--- src/rtl/demux16_router_pkg.sv ---
`default_nettype none
// ============================================================================
//  Module      : demux16_router_pkg
//  Description : Shared constants for the 16-bit 1:2 registered demux:
//                default widths and channel index encodings.
//  Revision    : 1.0  initial release
// ============================================================================
package demux16_router_pkg;

   localparam int DEF_DATA_W = 16;
   localparam int DEF_CNT_W  = 8;

   localparam logic CH0 = 1'b0;
   localparam logic CH1 = 1'b1;

endpackage : demux16_router_pkg
`default_nettype wire

--- src/rtl/demux16_slot.sv ---
`default_nettype none
// ============================================================================
//  Module      : demux16_slot
//  Description : One-entry output register with valid/ready handshake,
//                same-cycle drain-and-reload, and a wrapping delivery
//                counter with synchronous clear.
//  Revision    : 1.0  initial release
// ============================================================================
module demux16_slot
   import demux16_router_pkg::*;
#(
   parameter int DATA_W = DEF_DATA_W,
   parameter int CNT_W  = DEF_CNT_W
) (
   input  logic              clk,
   input  logic              rst_n,
   input  logic              load,
   input  logic [DATA_W-1:0] load_data,
   input  logic              out_ready,
   input  logic              clr_cnt,
   output logic              out_valid,
   output logic [DATA_W-1:0] out_data,
   output logic              ready_out,
   output logic [CNT_W-1:0]  cnt
);

   logic              r_valid;
   logic [DATA_W-1:0] r_data;
   logic [CNT_W-1:0]  r_cnt;
   logic              w_deliver;

   assign w_deliver = r_valid && out_ready;
   // A slot being drained this cycle can take a new word without a bubble.
   assign ready_out = !r_valid || out_ready;

   assign out_valid = r_valid;
   assign out_data  = r_data;
   assign cnt       = r_cnt;

   // Slot register: a load always wins over a drain so drain+load keeps valid high.
   always_ff @(posedge clk or negedge rst_n) begin
      if (!rst_n) begin
         r_valid <= 1'b0;
         r_data  <= '0;
      end else if (load) begin
         r_valid <= 1'b1;
         r_data  <= load_data;
      end else if (w_deliver) begin
         r_valid <= 1'b0;
      end
   end

   // Delivery counter: clear takes priority over a coincident increment; wraps naturally.
   always_ff @(posedge clk or negedge rst_n) begin
      if (!rst_n) begin
         r_cnt <= '0;
      end else if (clr_cnt) begin
         r_cnt <= '0;
      end else if (w_deliver) begin
         r_cnt <= r_cnt + 1'b1;
      end
   end

endmodule : demux16_slot
`default_nettype wire

--- src/rtl/demux16_router.sv ---
`default_nettype none
// ============================================================================
//  Module      : demux16_router
//  Description : Registered 1:2 demultiplexer. Steers a valid/ready stream
//                to channel 0 or 1 according to in_sel at acceptance; each
//                channel has its own output slot, so a stalled channel only
//                blocks traffic aimed at it.
//  Revision    : 1.0  initial release
// ============================================================================
module demux16_router
   import demux16_router_pkg::*;
#(
   parameter int DATA_W = DEF_DATA_W,
   parameter int CNT_W  = DEF_CNT_W
) (
   input  logic              clk,
   input  logic              rst_n,
   input  logic              in_valid,
   output logic              in_ready,
   input  logic              in_sel,
   input  logic [DATA_W-1:0] in_data,
   output logic              o0_valid,
   input  logic              o0_ready,
   output logic [DATA_W-1:0] o0_data,
   output logic              o1_valid,
   input  logic              o1_ready,
   output logic [DATA_W-1:0] o1_data,
   input  logic              clr_cnt,
   output logic [CNT_W-1:0]  cnt0,
   output logic [CNT_W-1:0]  cnt1
);

   logic w_rdy0;
   logic w_rdy1;
   logic w_accept;
   logic w_load0;
   logic w_load1;

   // Readiness of the targeted slot only; the other channel never gates it.
   assign in_ready = (in_sel == CH1) ? w_rdy1 : w_rdy0;

   // in_valid gates first so an undriven in_sel while idle cannot load a slot.
   assign w_accept = in_valid && in_ready;
   assign w_load0  = w_accept && (in_sel == CH0);
   assign w_load1  = w_accept && (in_sel == CH1);

   demux16_slot #(
      .DATA_W (DATA_W),
      .CNT_W  (CNT_W)
   ) u_slot0 (
      .clk       (clk),
      .rst_n     (rst_n),
      .load      (w_load0),
      .load_data (in_data),
      .out_ready (o0_ready),
      .clr_cnt   (clr_cnt),
      .out_valid (o0_valid),
      .out_data  (o0_data),
      .ready_out (w_rdy0),
      .cnt       (cnt0)
   );

   demux16_slot #(
      .DATA_W (DATA_W),
      .CNT_W  (CNT_W)
   ) u_slot1 (
      .clk       (clk),
      .rst_n     (rst_n),
      .load      (w_load1),
      .load_data (in_data),
      .out_ready (o1_ready),
      .clr_cnt   (clr_cnt),
      .out_valid (o1_valid),
      .out_data  (o1_data),
      .ready_out (w_rdy1),
      .cnt       (cnt1)
   );

endmodule : demux16_router
`default_nettype wire

--- config.mk ---
export PLATFORM = asap7
export DESIGN_NAME = demux16_router
export DESIGN_NICKNAME = d
export VERILOG_FILES = /design/src/rtl/demux16_router_pkg.sv /design/src/rtl/demux16_slot.sv /design/src/rtl/demux16_router.sv
export SDC_FILE = /design/constraint.sdc
export NUM_CORES = 1
export LEC_CHECK = 0
export BUFFER_PORTS_ARGS = -buffer_cell BUFx2_ASAP7_75t_R
export CAP_MARGIN = 5
export CORE_UTILIZATION = 50
export CORNER = WC
export DETAILED_ROUTE_END_ITERATION = 10
export PLACE_DENSITY = 0.78
export SLEW_MARGIN = 20
export SYNTH_ARGS = -nofsm -noshare
export SYNTH_HDL_FRONTEND = slang
export SYNTH_SLANG_ARGS = --single-unit
--- constraint.sdc ---
# times in ps, capacitances in fF
create_clock -name clk -period 621 [get_ports clk]
set_input_delay 93.15 -clock clk [delete_from_list [all_inputs] [get_ports clk]]
set_output_delay 93.15 -clock clk [all_outputs]
set_load 5 [all_outputs]
==> out/metrics.cfg, run 1 <==
[place]
port_buffers = 73
place_hpwl_um = 488
postPlaceCellArea_um2 = 42.2
gp_congestion = 0.524

[detailed_routing]
ant_nets = 0
m4_length_um = 85
totalWireLength_um = 644
drt_iter0_markers = 56
wl_per_cell_um = 1.53
vias = 2400
m2_length_um = 237
wl_m3_um = 290
drc = 0
drtPass1Iterations = 3
routed_via_density = 5.69

[synthesis]
ys_seq_area_share_pct = 56.6
synth_area_um2 = 33.5
synth_ff_type = DFFASRHQNx1
async_flop_share_pct = 100
ys_types = 25
syn_inst = 235
syn_avg_cell_area_um2 = 0.142
ys_seq_elements = 50
yosys_warnings = 1

[timing]
fmax_mhz = 2320
hold_viol = 0
slew_headroom_pct = 29.3
slew_violations = 0
worst_pin_slew_ps = 226
clock_skew_ps = 10.5
min_period_over_period_pct = 69.5
rsz0062_at_grt = no
fin_crit_ps = 432
setup_violations = 0
setup_tns_ps = 0

[floorplan]
core-area_um2 = 66.0
ios = 74
dieArea_um2 = 104
fp-row-count = 30
fp.dieH_um = 10.2
die_w_um = 10.2
start_util_pct = 50.7

[clock_tree]
clock-sinks = 50
cts_resized = 0
clk_pin_slew_ps = 70
clk_path_buf_depth = 2
post-cts-setup-buffer-count = 0
cts_buffers = 5
cts-root-buf = BUFx2
insertion_delay_ps = 86
htreeDepth = 2
hold_buffers = 0
cts_tree = done

[final_layout]
stdcell_area_um2 = 43.5
drive_gt1_share_pct = 34.3
diodes = 0
area_delta_synth_final_pct = 30.1
nets = 384

[setup_path]
crit_fanout = 5
cp.arrival_ps = 338
crit_type = reg -> out
cp-start-kind = flop
r2r_slack_ps = 222
worstRegToRegCells = 4
endpoint_kind = primary output
required_ps = 528

[power_and_ir_drop]
p_int_mw = 0.102
seqPwrFrac_pct = 42.8
ir_drop_mv = 0.930
comb_power_share_pct = 32.1
p_per_area_nw_per_um2 = 3750
power.leakage_nw = 424
power.share.switching_pct = 37.2
switching_power_mw = 0.0608
clockPowerShare_pct = 25.1

[global_route]
grt_pass1_wl_mm = 1.04
grt_max_degree = 37
grt_pass1_vias = 2318
grt.overflow.total = 0
track_usage_pct = 7.96

[run_status]
status = finished clean

[min_path]
min_path_type = in -> async

[job]
drv_cap = 0

==> worst paths after layout <==
kind	endpoint	from
setup reg to reg	u_slot0.out_data[11]	u_slot0.out_valid
setup / recovery	in_ready	u_slot1.out_valid
hold / removal	u_slot1.out_data[0]	rst_n
min in group clk	u_slot0.out_data[3]	in_data[3]
max in group asynchronous	u_slot1.cnt[0]	rst_n
hold reg to reg	u_slot1.out_data[13]	u_slot1.out_data[13]
==> area by class of cell <==
cell class,count,area (um2)
clock inverter,1,0.0729
tie,50,2.19
timing repair buffer,78,5.95
sequential,50,19.0
tap,60,1.75
clock buffer,7,0.773
multi-input combinational,121,11.4
fill,389,22.5
inverter,55,2.45
==> cell families (layout without fill, tap and decap cells) <==
group / count (synthesis) / after routing / share of synthesized area [%]
xor gates and xnor gates: 4 / 4 / 1.96
other: 1 / 50 / 0.131
buffers and inverters: 63 / 141 / 9.19
AOI/OAI and AO/OA: 46 / 46 / 12.9
and+or+nand+nor: 71 / 71 / 19.2
DFF: 50 / 50 / 56.6
==> critical path: stages, from the launching register on <==
cell,delay [ps]
DFFASRHQNx1,129
OR3x1,55
OA21x2,28
BUFx2,42
==> power groups by stage <==
stage	Combinational, mW	Clock [mW]	Sequential (mW)
CTS	0.0520	0.0418	0.0699
global placement	0.0514	0	0.0714
detailed placement	0.0519	0	0.0715
global route	0.0549	0.0439	0.0704
finish	0.0525	0.0411	0.0699
floorplan	0.0369	0	0.0707
==> registers in the layout, summed over array words and instances (netlist names) <==
name               flops
u_slot0.cnt            8
u_slot0.out_valid      1
u_slot1.cnt            8
u_slot0.out_data      16
u_slot1.out_valid      1
u_slot1.out_data      16
==> metrics by stage <==
| step | util, % | power, mW | hold WS [ps] | setup slack (ps) | cells |
|---|---|---|---|---|---|
| detailed placement | 63.9 | 0.123 | 102 | 223 | 411 |
| finish | 65.9 | 0.163 | 10.0 | 189 | 422 |
| floorplan | - | 0.108 | 64.9 | 265 | 284 |
| global placement | 63.9 | 0.123 | 102 | 229 | 411 |
| global route | 65.9 | 0.169 | 2.18 | 175 | 422 |
| CTS | 65.2 | 0.164 | 22.0 | 185 | 419 |
==> Yosys cell counts (all sizes together), types with 3 or more instances <==
library cell  count  area [um2]
AND2             21        1.84
AND3             11       0.991
AO21             39        3.43
BUF               8       0.627
DFFASRHQN        50        19.0
INV              55        2.45
NAND2             3       0.262
NOR2             18        1.57
OA21              3       0.306
OR2               3       0.262
OR3               7       0.612
OR4               3       0.306
XNOR2             4       0.656
==> layout by cell type (no fill, tap or decap), types with 4 or more instances in the layout <==
| master | instances |
|---|---|
| BUFx10 | 4 |
| OR3x1 | 7 |
| AND2x2 | 21 |
| INVx1 | 52 |
| TIEHIx1 | 50 |
| NOR2x1 | 18 |
| DFFASRHQNx1 | 50 |
| BUFx2 | 81 |
| AND3x1 | 9 |
| AO21x1 | 38 |
==> per-layer routing <==
metal	GRT usage [%]	up-vias	share of wire, %
M7	0	-	0
M6	0	0	0
M5	3.11	0	4.8
M4	4.03	36	13
M3	14.6	147	45
M2	17.8	1290	37
M1	-	927	-
Power figures use the tool's default switching activity.
==> inputs of run 2 (changes only) <==
- CORE_UTILIZATION: 50 -> 48
- clock period: 621 -> 378 ps (I/O delays scaled with it)
==> run 2 against run 1 <==
Global-route usage fell by 0.18 points. Critical path depth grew 2. Largest cell class unchanged. Via count grew 5.0%. First-iteration DRC count is 32% lower. Combinational power grew 71%. Setup slack got worse by 180 ps. Sequential cell count unchanged. Register-to-register slack lost 220 ps. Largest power group unchanged. Clock skew shrank 1.1 ps.
==> out/metrics.cfg, run 2 (same netlist as run 1, synthesis figures left out) <==
[place]
port_buffers = 73  ; unchanged
place_hpwl_um = 501  ; +2.7%
pre_cts_slack_ps = 26.4  ; -196 ps
gp_congestion = 0.517  ; -1.2%

[final_layout]
area_delta_synth_final_pct = 34.6
final_common_cell = BUFx2
final_util_pct = 66.9  ; +0.99 points
nets = 410  ; +6.8%
multiInputGateArea_um2 = 11.4  ; unchanged
diodes = 0  ; unchanged
drive_gt1_share_pct = 38.7  ; +4.4 points
regArea_um2 = 19.0  ; unchanged
nFillCells = 404  ; +3.9%
layout_common_cells = 104 x BUFx2, 52 x INVx1, 50 x DFFASRHQNx1, 50 x TIEHIx1, 38 x AO21x1

[detailed_routing]
drc = 0  ; unchanged
routed_via_density = 5.63  ; -1.1%
wl_per_cell_um = 1.51  ; -1.3%
m4_length_um = 71  ; -16%
wl_m3_um = 309  ; +6.6%
ant_nets = 0  ; unchanged
drtPass1Iterations = 4  ; +1
m2_length_um = 264  ; +11%
vias = 2521  ; +5.0%
totalWireLength_um = 675  ; +4.8%
drt_iter0_markers = 38  ; -32%

[setup_path]
crit_fanout = 5  ; unchanged
cp-start-kind = flop
cp.arrival_ps = 437  ; +99 ps
required_ps = 444  ; -84 ps
endpoint_kind = flop
r2r_start = u_slot0.out_valid
startpoint = u_slot0.out_valid
r2r_slack_ps = 7  ; -215 ps
crit_type = reg -> reg

[job]
drv_cap = 0  ; unchanged

[power_and_ir_drop]
ir_drop_mv = 1.72  ; +85%
switching_power_mw = 0.100  ; +65%
clockPowerShare_pct = 20.5  ; -4.6 points
seqPwrFrac_pct = 44.4  ; +1.6 points
p_int_mw = 0.156  ; +53%
comb_power_share_pct = 35.0  ; +2.9 points
power.leakage_nw = 445  ; +4.9%
power.share.switching_pct = 39.0  ; +1.8 points
p_per_area_nw_per_um2 = 5690  ; +52%

[run_status]
status = finished clean

[floorplan]
start_util_pct = 49.7  ; -0.99 points
ios = 74  ; unchanged
dieArea_um2 = 107  ; +3.3%
fp-row-count = 30  ; unchanged
fp.dieH_um = 10.3  ; +1.7%
core-area_um2 = 67.4  ; +2.0%
die_w_um = 10.3  ; +1.7%

[global_route]
grt.overflow.total = 0  ; unchanged
grt_max_degree = 29  ; -22%
m4_usage_pct = 3.68  ; -0.35 points
grt.busiest_layer = M2
use_m2_pct = 17.7  ; -0.10 points
track_usage_pct = 7.79  ; -0.18 points
grtUsagem3_pct = 14.4  ; -0.21 points
grt_pass1_vias = 2408  ; +3.9%
grt_pass1_wl_mm = 1.10  ; +5.0%

[timing]
worst_pin_slew_ps = 156  ; -70.1 ps
slew_violations = 0  ; unchanged
fmax_mhz = 2690
hold_viol = 0  ; unchanged
slew_headroom_pct = 51.2  ; +22 points
setup_violations = 0  ; unchanged
min_period_over_period_pct = 98.2
fin_crit_ps = 371
final.setup.worst_slack_ps = 6.66  ; -183 ps
setup_tns_ps = 0  ; unchanged
clock_skew_ps = 9.41  ; -1.09 ps
rsz0062_at_grt = no

[clock_tree]
cts-root-buf = BUFx2
insertion_delay_ps = 83  ; -3 ps
cts_buffers = 5  ; unchanged
htreeDepth = 2  ; unchanged
clk_pin_slew_ps = 70  ; about the same
cts_tree = done
clk_path_buf_depth = 2  ; unchanged
clock-sinks = 50  ; unchanged

[min_path]
min_path_type = in -> reg
worstHoldStart = in_data[3]

[run 2: repair_timing]
action | 4_1_cts | 5_1_grt
endpoints found under the setup margin | 1 | 3
hold buffers | 17 | 2
resized for setup | 1 | 1
hold endpoints to repair | 37 | 5
setup buffers | 1 | 2
[run 2: final cells by class]
type                    instances  share of cell area (%)
clock buffers                   6                   0.971
clock inverters                 2                   0.356
inverters                      55                    5.44
multi-input cells             121                    25.3
flip-flops and latches         50                    42.1
well taps                      60                    3.88
tie cells                      50                    4.85
repair buffers                104                    17.2
[run 2: per-layer routing]
layer,vias up,part of all wire [%]
M2,1352,39
M4,34,11
M1,978,-
M7,-,0
M3,157,46
M6,0,0
M5,0,4.3
[run 2: power groups by stage]
stage               registers, mW  clock network, mW  logic, mW
floorplan                   0.116                  0     0.0605
global route                0.115             0.0572     0.0938
global placement            0.117                  0     0.0854
detailed placement          0.117                  0     0.0861
finish                      0.114             0.0527     0.0898
CTS                         0.114             0.0543     0.0894
[run 2: worst max-delay path, cell delays in order, from the launching register on]
cell and delay, ps:
DFFASRHQNx1 107, BUFx3 37, OR2x2 42, OR5x1 97, OAI21x1 26, AND3x2 44
[run 2: metrics by stage]
step | hold WS (ps) | instances | instance area [um2] | total power [mW]
final | 17.6 | 448 | 45.1 | 0.256
after detailed placement | 90.3 | 418 | 42.8 | 0.203
after global placement | 90.6 | 418 | 42.8 | 0.202
after CTS | 1.61 | 444 | 44.7 | 0.258
after global routing | 7.81 | 448 | 45.1 | 0.266
after floorplan | 28.5 | 284 | 35.6 | 0.177
[run 2: worst paths after layout]
| check | endpoint | depth (start not counted) |
|---|---|---|
| max | u_slot0.cnt[7] | 5 |
| max in group asynchronous | u_slot1.cnt[3] | 4 |
| max reg2reg | u_slot0.cnt[7] | 5 |
| min reg2reg | u_slot1.out_data[9] | 2 |
| min in group asynchronous | u_slot1.out_data[0] | 3 |
| min | u_slot0.out_data[3] | 3 |
==> inputs of run 3 (changes only) <==
- CORE_UTILIZATION: 48 -> 39
- PLACE_DENSITY: 0.78 -> 0.66
==> run 3 against run 2 <==
Clock skew fell by 1.2 ps. Critical path depth is the same. Power is 0.59% higher.
==> out/metrics.cfg, run 3 (same netlist as run 1, synthesis figures left out) <==
[final_layout]
final_util_pct = 53.3  ; -14 points
layout_common_cells = 102 x BUFx2, 52 x INVx1, 50 x DFFASRHQNx1, 50 x TIEHIx1, 38 x AO21x1
final_common_cell = BUFx2
drive_gt1_share_pct = 38.2  ; -0.48 points
stdcell_area_um2 = 45.2  ; +0.26%
diodes = 0  ; unchanged
nets = 408  ; -0.49%
area_delta_synth_final_pct = 35.0
fin_cells = 453  ; +1.1%

[place]
port_buffers = 73  ; unchanged
gp_congestion = 0.533  ; +3.0%
postPlaceCellArea_um2 = 43.0  ; +0.37%
place_hpwl_um = 488  ; -2.7%
place_inst = 425  ; +1.7%

[timing]
slew_headroom_pct = 67.5  ; +16 points
fmax_mhz = 2720  ; +1.1%
clock_skew_ps = 8.20  ; -1.20 ps
rsz0062_at_grt = yes
fin_crit_ps = 367  ; -4.13 ps
setup_tns_ps = 0  ; unchanged
hold_viol = 0  ; unchanged
slew_violations = 0  ; unchanged
worst_pin_slew_ps = 104  ; -52.2 ps
hold-worst-slack_ps = 7.04  ; -10.6 ps
setup_violations = 0  ; unchanged
min_period_over_period_pct = 97.1  ; -1.1 points

[global_route]
grt_max_degree = 37  ; +28%
grt_pass1_wl_mm = 1.11  ; +0.82%
grt_pass1_vias = 2457  ; +2.0%
grt.overflow.total = 0  ; unchanged
track_usage_pct = 6.75  ; -1.0 points

[floorplan]
start_util_pct = 39.5  ; -10 points
ios = 74  ; unchanged
fp-row-count = 34  ; +13%
fp.dieH_um = 11.3  ; +8.8%
die_w_um = 11.3  ; +8.8%
dieArea_um2 = 127  ; +18%
core-area_um2 = 84.8  ; +26%

[detailed_routing]
drc = 0  ; unchanged
routed_via_density = 5.53  ; -1.8%
m4_length_um = 68  ; -4.2%
routed.top_layer = M5
wl_per_cell_um = 1.45  ; -3.4%
m2_length_um = 261  ; -1.1%
vias = 2503  ; -0.71%
drt_iter0_markers = 32  ; -16%
wl_m3_um = 297  ; -3.9%
totalWireLength_um = 659  ; -2.4%
ant_nets = 0  ; unchanged
drtPass1Iterations = 2  ; -2

[clock_tree]
cts-root-buf = BUFx2
cts_buffers = 5  ; unchanged
insertion_delay_ps = 83  ; about the same
clk_pin_slew_ps = 64  ; -6 ps
cts_tree = done
clk_path_buf_depth = 2  ; unchanged
clock-sinks = 50  ; unchanged
htreeDepth = 2  ; unchanged

[setup_path]
crit_type = reg -> reg
endpoint_kind = flop
crit_fanout = 5  ; unchanged
cp.arrival_ps = 431  ; -6 ps
required_ps = 442  ; -2 ps
cp-start-kind = flop

[power_and_ir_drop]
p_per_area_nw_per_um2 = 5710  ; +0.33%
ir_drop_mv = 1.83  ; +6.4%
power.leakage_nw = 444  ; -0.21%

[min_path]
min_path_type = in -> reg

[job]
drv_cap = 0  ; unchanged

[run_status]
status = finished clean

-- run 3: cell types whose count changed in the layout (fill, tap and decap cells not counted), sizes merged --
cell,delta
INV,-1
BUF,-2
-- run 3: per-stage QoR --
step | setup WS, ps | power [mW]
2_1_floorplan | 22.4 | 0.177
5_1_grt | -1.07 | 0.269
4_1_cts | 9.23 | 0.260
6_report | 10.8 | 0.258
3_5_place_dp | 24.8 | 0.203
3_3_place_gp | 29.1 | 0.202
-- run 3: critical path, cell delays in order, from the launching register on --
cell and delay [ps]:
DFFASRHQNx1 104, BUFx3 37, OR2x2 42, OR5x1 97, OAI21x1 24, AND3x2 43
-- run 3: layout make-up --
cell class,instances,area [um2]
inverters,55,2.45
multi-input cells,121,11.4
clock inverters,1,0.0729
flip-flops and latches,50,19.0
fillers,482,39.6
tie cells,50,2.19
clock buffers,6,0.539
repair buffers,102,7.60
well taps,68,1.98
-- run 3: layer usage --
layer,GRT usage [%],up-vias
M3,12.6,158
M7,0,-
M5,2.28,0
M4,2.91,37
M2,15.6,1335
M1,-,973
M6,0,0
-- run 3: repair_timing --
item / CTS / global route
gates cloned: 0 / 0
setup buffers: 2 / 1
hold endpoints to repair: 30 / 0
setup endpoints to repair: 1 / 3
pin swaps: 0 / 1
hold buffers: 18 / 0
gates resized for setup: 0 / 3
-- run 3: report_power, final --
| part | switching [mW] | internal, mW |
|---|---|---|
| sequential | 0.00710 | 0.107 |
| clock | 0.0365 | 0.0186 |
| combinational | 0.0545 | 0.0342 |
-- run 3: path summary, 6_finish.rpt --
check                                       end  depth (start not counted)            startpoint  slack, ps
setup / recovery                 u_slot0.cnt[7]                          5     u_slot0.out_valid         11
hold / removal                   u_slot1.cnt[7]                          3               clr_cnt          7
setup reg to reg                 u_slot0.cnt[7]                          5     u_slot0.out_valid         11
hold reg to reg            u_slot1.out_data[12]                          2  u_slot1.out_data[12]        100
max in group asynchronous        u_slot1.cnt[3]                          3                 rst_n        309
min in group asynchronous   u_slot1.out_data[2]                          3                 rst_n         17
